`config.mk`:
```
export PLATFORM = ihp-sg13g2
export DESIGN_NAME = fire_suppression_ctrl_flat
export DESIGN_NICKNAME = d
export VERILOG_FILES = /design/src/rtl/fire_suppression_ctrl_if.sv /design/src/rtl/fire_suppression_ctrl.sv /design/src/flat_wrapper.sv
export SDC_FILE = /design/constraint.sdc
export NUM_CORES = 1
export LEC_CHECK = 0
export BUFFER_PORTS_ARGS = -buffer_cell sg13g2_buf_2
export CAP_MARGIN = 10
export CORE_AREA = 20 20 83 86
export CTS_CLUSTER_DIAMETER = 100
export CTS_CLUSTER_SIZE = 8
export DETAILED_ROUTE_END_ITERATION = 10
export DIE_AREA = 0 0 103 106
export HOLD_SLACK_MARGIN = 0.03
export SYNTH_ARGS = -nofsm -noshare
export SYNTH_HDL_FRONTEND = slang
export SYNTH_SLANG_ARGS = --single-unit
```
`constraint.sdc`:
```
create_clock -name clk -period 2.4 [get_ports clk]
set_clock_uncertainty 0.05 [all_clocks]
set_input_delay 0.36 -clock clk [delete_from_list [all_inputs] [get_ports clk]]
set_output_delay 0.36 -clock clk [all_outputs]
set_load 0.02 [all_outputs]
```
`src/rtl/fire_suppression_ctrl_if.sv`:
```
// Indicator, command and status signals between the fire suppression
// sequencer and its environment.
interface fire_suppression_ctrl_if #(
  parameter int MAX_BURSTS = 3
);
  localparam int BW = $clog2(MAX_BURSTS + 1);

  logic [1:0]    fire_indicators;
  logic          manual_trigger;
  logic          abort;
  logic          ack;
  logic          fire_extinguisher;
  logic          alarm;
  logic          fault;
  logic [BW-1:0] burst_cnt;
  logic [2:0]    state;

  modport master (
    output fire_indicators, manual_trigger, abort, ack,
    input  fire_extinguisher, alarm, fault, burst_cnt, state
  );

  modport slave (
    input  fire_indicators, manual_trigger, abort, ack,
    output fire_extinguisher, alarm, fault, burst_cnt, state
  );
endinterface

```
`src/rtl/fire_suppression_ctrl.sv`:
```
// Fire extinguisher sequencer: confirms a fire on both indicators, runs timed
// spray bursts with cooldowns, and locks out after too many bursts.
module fire_suppression_ctrl #(
  parameter int CONFIRM_CYCLES  = 8,
  parameter int SPRAY_CYCLES    = 100,
  parameter int COOLDOWN_CYCLES = 50,
  parameter int MAX_BURSTS      = 3
) (
  input  logic                     clk,
  input  logic                     rst_n,
  fire_suppression_ctrl_if.slave   bus
);

  localparam int MAX_AB = (CONFIRM_CYCLES > SPRAY_CYCLES) ? CONFIRM_CYCLES : SPRAY_CYCLES;
  localparam int MAX_T  = (MAX_AB > COOLDOWN_CYCLES) ? MAX_AB : COOLDOWN_CYCLES;
  localparam int TW     = (MAX_T > 1) ? $clog2(MAX_T) : 1;
  localparam int BW     = $clog2(MAX_BURSTS + 1);

  localparam logic [TW-1:0] CONFIRM_LAST  = TW'(CONFIRM_CYCLES - 1);
  localparam logic [TW-1:0] SPRAY_LAST    = TW'(SPRAY_CYCLES - 1);
  localparam logic [TW-1:0] COOLDOWN_LAST = TW'(COOLDOWN_CYCLES - 1);
  localparam logic [BW-1:0] BURST_LIMIT   = BW'(MAX_BURSTS);

  typedef enum logic [2:0] {
    IDLE     = 3'd0,
    CONFIRM  = 3'd1,
    SPRAY    = 3'd2,
    COOLDOWN = 3'd3,
    LOCKOUT  = 3'd4
  } state_e;

  state_e        state_q, state_d;
  logic [TW-1:0] timer_q, timer_d;
  logic [BW-1:0] burst_q, burst_d;
  logic          fire;

  assign fire = &bus.fire_indicators;

  always_ff @(posedge clk or negedge rst_n) begin
    if (!rst_n) begin
      state_q <= IDLE;
      timer_q <= '0;
      burst_q <= '0;
    end else begin
      state_q <= state_d;
      timer_q <= timer_d;
      burst_q <= burst_d;
    end
  end

  always_comb begin
    state_d = state_q;
    timer_d = timer_q + TW'(1);
    burst_d = burst_q;

    unique case (state_q)
      IDLE: begin
        timer_d = '0;
        if (bus.abort) begin
          state_d = IDLE;
        end else if (bus.manual_trigger) begin
          state_d = SPRAY;
          burst_d = BW'(1);
        end else if (fire) begin
          state_d = CONFIRM;
        end
      end
      CONFIRM: begin
        if (bus.abort || !fire) begin
          state_d = IDLE;
        end else if (timer_q == CONFIRM_LAST) begin
          state_d = SPRAY;
          burst_d = BW'(1);
        end
      end
      SPRAY: begin
        if (bus.abort) begin
          state_d = IDLE;
        end else if (timer_q == SPRAY_LAST) begin
          state_d = COOLDOWN;
        end
      end
      COOLDOWN: begin
        if (bus.abort) begin
          state_d = IDLE;
        end else if (timer_q == COOLDOWN_LAST) begin
          if (!fire) begin
            state_d = IDLE;
          end else if (burst_q < BURST_LIMIT) begin
            state_d = SPRAY;
            burst_d = burst_q + BW'(1);
          end else begin
            state_d = LOCKOUT;
          end
        end
      end
      LOCKOUT: begin
        timer_d = '0;
        if (bus.ack) begin
          state_d = IDLE;
        end
      end
      default: begin
        state_d = IDLE;
      end
    endcase

    // The shared timer restarts on every state change; the incident ends on IDLE entry.
    if (state_d != state_q) begin
      timer_d = '0;
    end
    if (state_d == IDLE) begin
      burst_d = '0;
    end
  end

  assign bus.fire_extinguisher = (state_q == SPRAY);
  assign bus.alarm             = (state_q != IDLE);
  assign bus.fault             = (state_q == LOCKOUT);
  assign bus.burst_cnt         = burst_q;
  assign bus.state             = state_q;

endmodule
```
`src/flat_wrapper.sv`:
```
// flat-port wrapper written by rule: the top's interface ports become plain ports
module fire_suppression_ctrl_flat 
#(
  parameter int CONFIRM_CYCLES  = 8,
  parameter int SPRAY_CYCLES    = 100,
  parameter int COOLDOWN_CYCLES = 50,
  parameter int MAX_BURSTS      = 3
)
  (clk, rst_n, bus_fire_indicators, bus_manual_trigger, bus_abort, bus_ack, bus_fire_extinguisher, bus_alarm, bus_fault, bus_burst_cnt, bus_state);
  fire_suppression_ctrl_if #(.MAX_BURSTS(MAX_BURSTS)) bus_i ();
  input  logic clk;
  input  logic rst_n;
  input wire logic [$bits(bus_i.fire_indicators)-1:0] bus_fire_indicators;
  input wire logic [$bits(bus_i.manual_trigger)-1:0] bus_manual_trigger;
  input wire logic [$bits(bus_i.abort)-1:0] bus_abort;
  input wire logic [$bits(bus_i.ack)-1:0] bus_ack;
  output wire logic [$bits(bus_i.fire_extinguisher)-1:0] bus_fire_extinguisher;
  output wire logic [$bits(bus_i.alarm)-1:0] bus_alarm;
  output wire logic [$bits(bus_i.fault)-1:0] bus_fault;
  output wire logic [$bits(bus_i.burst_cnt)-1:0] bus_burst_cnt;
  output wire logic [$bits(bus_i.state)-1:0] bus_state;
  assign bus_i.fire_indicators = bus_fire_indicators;
  assign bus_i.manual_trigger = bus_manual_trigger;
  assign bus_i.abort = bus_abort;
  assign bus_i.ack = bus_ack;
  assign bus_fire_extinguisher = bus_i.fire_extinguisher;
  assign bus_alarm = bus_i.alarm;
  assign bus_fault = bus_i.fault;
  assign bus_burst_cnt = bus_i.burst_cnt;
  assign bus_state = bus_i.state;
  fire_suppression_ctrl #(.CONFIRM_CYCLES(CONFIRM_CYCLES), .SPRAY_CYCLES(SPRAY_CYCLES), .COOLDOWN_CYCLES(COOLDOWN_CYCLES), .MAX_BURSTS(MAX_BURSTS)) u_core (.clk(clk), .rst_n(rst_n), .bus(bus_i));
endmodule
```
==> impl_summary.log <==
INFO  metric yosys.area.top_type_share = 39.0%
INFO  metric mappedNetlistArea = 0.00151 mm2
INFO  metric cp_slowest_cell = sg13g2_nand3_1
INFO  metric standard_cell_rows = 16
INFO  metric placedInstanceArea = 0.00161 mm2
INFO  metric timing.hold.worst_path_depth = 1
INFO  metric synthesis.yosys.warnings = 1
INFO  metric cts_root_buffer = sg13g2_buf_2
INFO  metric cp_data_arrival_time = 1.56 ns
INFO  metric slew-limit-headroom = 88.0%
INFO  metric timing.critical_path.buf_inv = 0
INFO  metric track_usage = 4.07%
INFO  metric die_h = approximately 110 um
INFO  metric pd_cells = 236 mW/mm2
INFO  metric timing.critical_path.fanout_max = 7
INFO  metric final_layout_size_suffix_gt1_share = 16.4%
INFO  metric regToRegSetupSlack = around 0.8 ns
INFO  metric globalRoutemetal2Util = 10.4%
INFO  metric initial_core_util = 39.9%
INFO  metric finalCriticalPeriod = 1.60 ns
INFO  metric cts.repair.resized = 0
INFO  metric finalMaxSlewViolations = 0
INFO  metric vias = 832
INFO  metric globalRoutemetal3Util = approximately 6.5%
INFO  metric gr-max-usage-layer = Metal2
INFO  metric floorplan.tapcells = 0
INFO  metric pin_count = 15
INFO  metric timing_hold_violations_final = 0
INFO  metric netlist_instances = 101
INFO  metric routed_wirelength = 3190 um
INFO  metric post_synth_main_area_contributors = sg13g2_dfrbpq_1, sg13g2_a221oi_1, sg13g2_nand2_1
INFO  metric post_drt_via_cell_ratio = 7.17
INFO  metric tritoncts.num_buffers = 3
INFO  metric ys_ff_latch = 12
INFO  metric clock_tree.htree_level_count = 1
INFO  metric numClockSinks = 12
INFO  metric worstHoldPathType = flip-flop to flip-flop
INFO  metric synth_nets = 108
INFO  metric global_route_wire_length_before_repair = 5030 um
INFO  metric clock_path_buffers = 2
INFO  metric mostFrequentLayoutCell = sg13g2_buf_2
INFO  metric globalRoutemetal4Util = 0%
INFO  metric totalNegativeSetupSlack = 0 ns
INFO  metric grt_pass1_vias = 822
INFO  metric min_period_over_period = 66.6%
INFO  metric worstRegToRegCells = 5
INFO  metric post-dp-hpwl = approximately 2500 um
INFO  metric tritoncts = built
INFO  metric count_of_input_and_output_buffers = 14
INFO  metric total_leakage_power = 136 nW
INFO  metric number_of_max_fanout_violations_in_the_final_report = 0
INFO  metric finalNetCount = 125
INFO  metric regToRegStartpoint = u_core.timer_q[4]
INFO  metric cap_violations = 0
INFO  metric rsz_0062_raised_after_global_routing = no
INFO  metric initial_detailed_routing_violation_count = 104
INFO  metric route.detailed.drc = 0
INFO  metric mostFrequentLayoutCells = sg13g2_buf_2, sg13g2_dfrbpq_1, sg13g2_a221oi_1
INFO  metric worst_hold_startpoint = u_core.timer_q[0]
INFO  metric worst_setup_path_end_kind = flip-flop
INFO  metric finish.instance_area = 0.00164 mm2
INFO  metric timing.critical_path.cells = nor4_1 > nand2_1 > a22oi_1 > nand3_1 > a221oi_1
INFO  metric synth-main-ff-cell = sg13g2_dfrbpq_1
INFO  metric ant_nets = 0
INFO  metric crit_family = simple AND/OR/NAND/NOR gates
INFO  metric cts_hold_repair.buffers = 0
INFO  metric area.growth.synth_to_final = 8.67%
INFO  metric core = 0.00377 mm2
INFO  metric regToRegEndpoint = u_core.timer_q[6]
INFO  metric post-synth-top-area-cell = sg13g2_dfrbpq_1
INFO  metric fill_cells = 255
INFO  metric yosysUniqueCellTypes = 27
INFO  metric drtPass1Iterations = 4
INFO  metric max_slew.worst_pin.slew = between 0.2 and 0.3 ns
INFO  metric finalSetupViolations = 0
INFO  metric globalRouteOverflowTotal = 0
INFO  metric clkTransAtPathRegs = about 0.06 ns
INFO  metric gp_congestion = 0.508
INFO  metric criticalPathCategory = flip-flop to flip-flop
INFO  metric max_stage_delay = 0.32 ns
INFO  metric die_span_in_x = 103 um
INFO  metric maximum_number_of_pins_on_one_net_before_global_route_repair = 9
INFO  metric drt-wirelength-per-cell = 27.5 um
INFO  metric grt_antenna_before_repair = 0
INFO  metric required = 2.37 ns
INFO  metric worstSetupStartpointType = flip-flop
INFO  metric post-cts-setup-buffers = 0
INFO  metric irDropWorstVdd = 1.94 mV
INFO  metric num_antenna_cells = 0
INFO  metric outcome = finished, final reports clean
INFO  metric timing.hold.worst_endpoint = u_core.timer_q[0]
INFO  metric syn_avg_cell_area = 14.9 um2
INFO  metric timing.fmax = 626 MHz
INFO  metric design.die.area = 0.0109 mm2
INFO  metric yosysSeqAreaShare = between 30% and 40%
INFO  metric insertion_delay = 0.16 ns
-- how the worst max path moves through the flow --
| stage | startpoint | endpoint | cells after the start |
|---|---|---|---|
| floorplan | bus_abort | u_core.timer_q[0] | 6 |
| global placement | bus_abort | u_core.timer_q[6] | 6 |
| detailed placement | bus_abort | u_core.timer_q[0] | 6 |
| CTS | u_core.timer_q[0] | u_core.timer_q[0] | 5 |
| global route | u_core.timer_q[0] | u_core.timer_q[0] | 5 |
| finish | u_core.timer_q[4] | u_core.timer_q[6] | 5 |
-- worst reg2reg max path, stage delays in order (launching register included) --
cell	delay (ns)
sg13g2_dfrbpq_1	0.23
sg13g2_nor4_1	0.29
sg13g2_nand2_1	0.15
sg13g2_a22oi_1	0.19
sg13g2_nand3_1	0.32
sg13g2_a221oi_1	0.22
-- metrics by stage --
stage	cells	total power, W	hold WS [ns]	util, %	setup slack [ns]
global route	116	0.000402	0.308	43.4	0.620
detailed placement	113	0.000330	0.262	42.6	0.791
floorplan	101	0.000312	0.229	-	1.08
finish	116	0.000387	0.280	43.4	0.803
CTS	116	0.000389	0.283	43.4	0.821
global placement	113	0.000329	0.248	42.6	0.822
-- registers in the layout (all words and copies together), names as in the netlist --
register              cells
u_core.timer_q            7
u_core.bus.state          3
u_core.bus.burst_cnt      2
-- cell type report --
| type | count | area (um2) | area share, % |
|---|---|---|---|
| Multi-Input combinational cell | 79 | 849 | 51.9 |
| Sequential cell | 12 | 588 | 35.9 |
| Timing Repair Buffer | 15 | 134 | 8.20 |
| Inverter | 7 | 38.1 | 2.33 |
| Clock buffer | 3 | 27.2 | 1.66 |
-- cell families (layout without fill, tap and decap cells) --
kind of cell	Yosys count	in the layout	share of synthesized area, %
AO/OA/AOI/OAI	24	24	19.5
XOR/XNOR	5	5	4.82
buffers and inverters	10	25	4.58
flip-flops	12	12	39.0
AND/OR/NAND/NOR	50	50	32.1
-- report_power, final --
part	internal (W)	total (W)	switching, W
clock network	0.0000250	0.0000617	0.0000367
registers	0.000275	0.000281	0.00000570
logic	0.0000176	0.0000440	0.0000264
-- synth_stat cells, drive strengths merged, types with 4 or more instances --
cell type / number
nor3: 5
nand2: 8
a221oi: 11
a22oi: 5
nor4: 5
nand2b: 5
inv: 7
dfrbpq: 12
nor2: 6
nor2b: 4
and3: 4
-- per-layer routing --
metal,routed length [um],vias to the layer above
Metal5,0,-
Metal2,1550,385
Metal1,-,421
Metal3,1520,26
Metal4,115,0
Power figures use the tool's default switching activity.
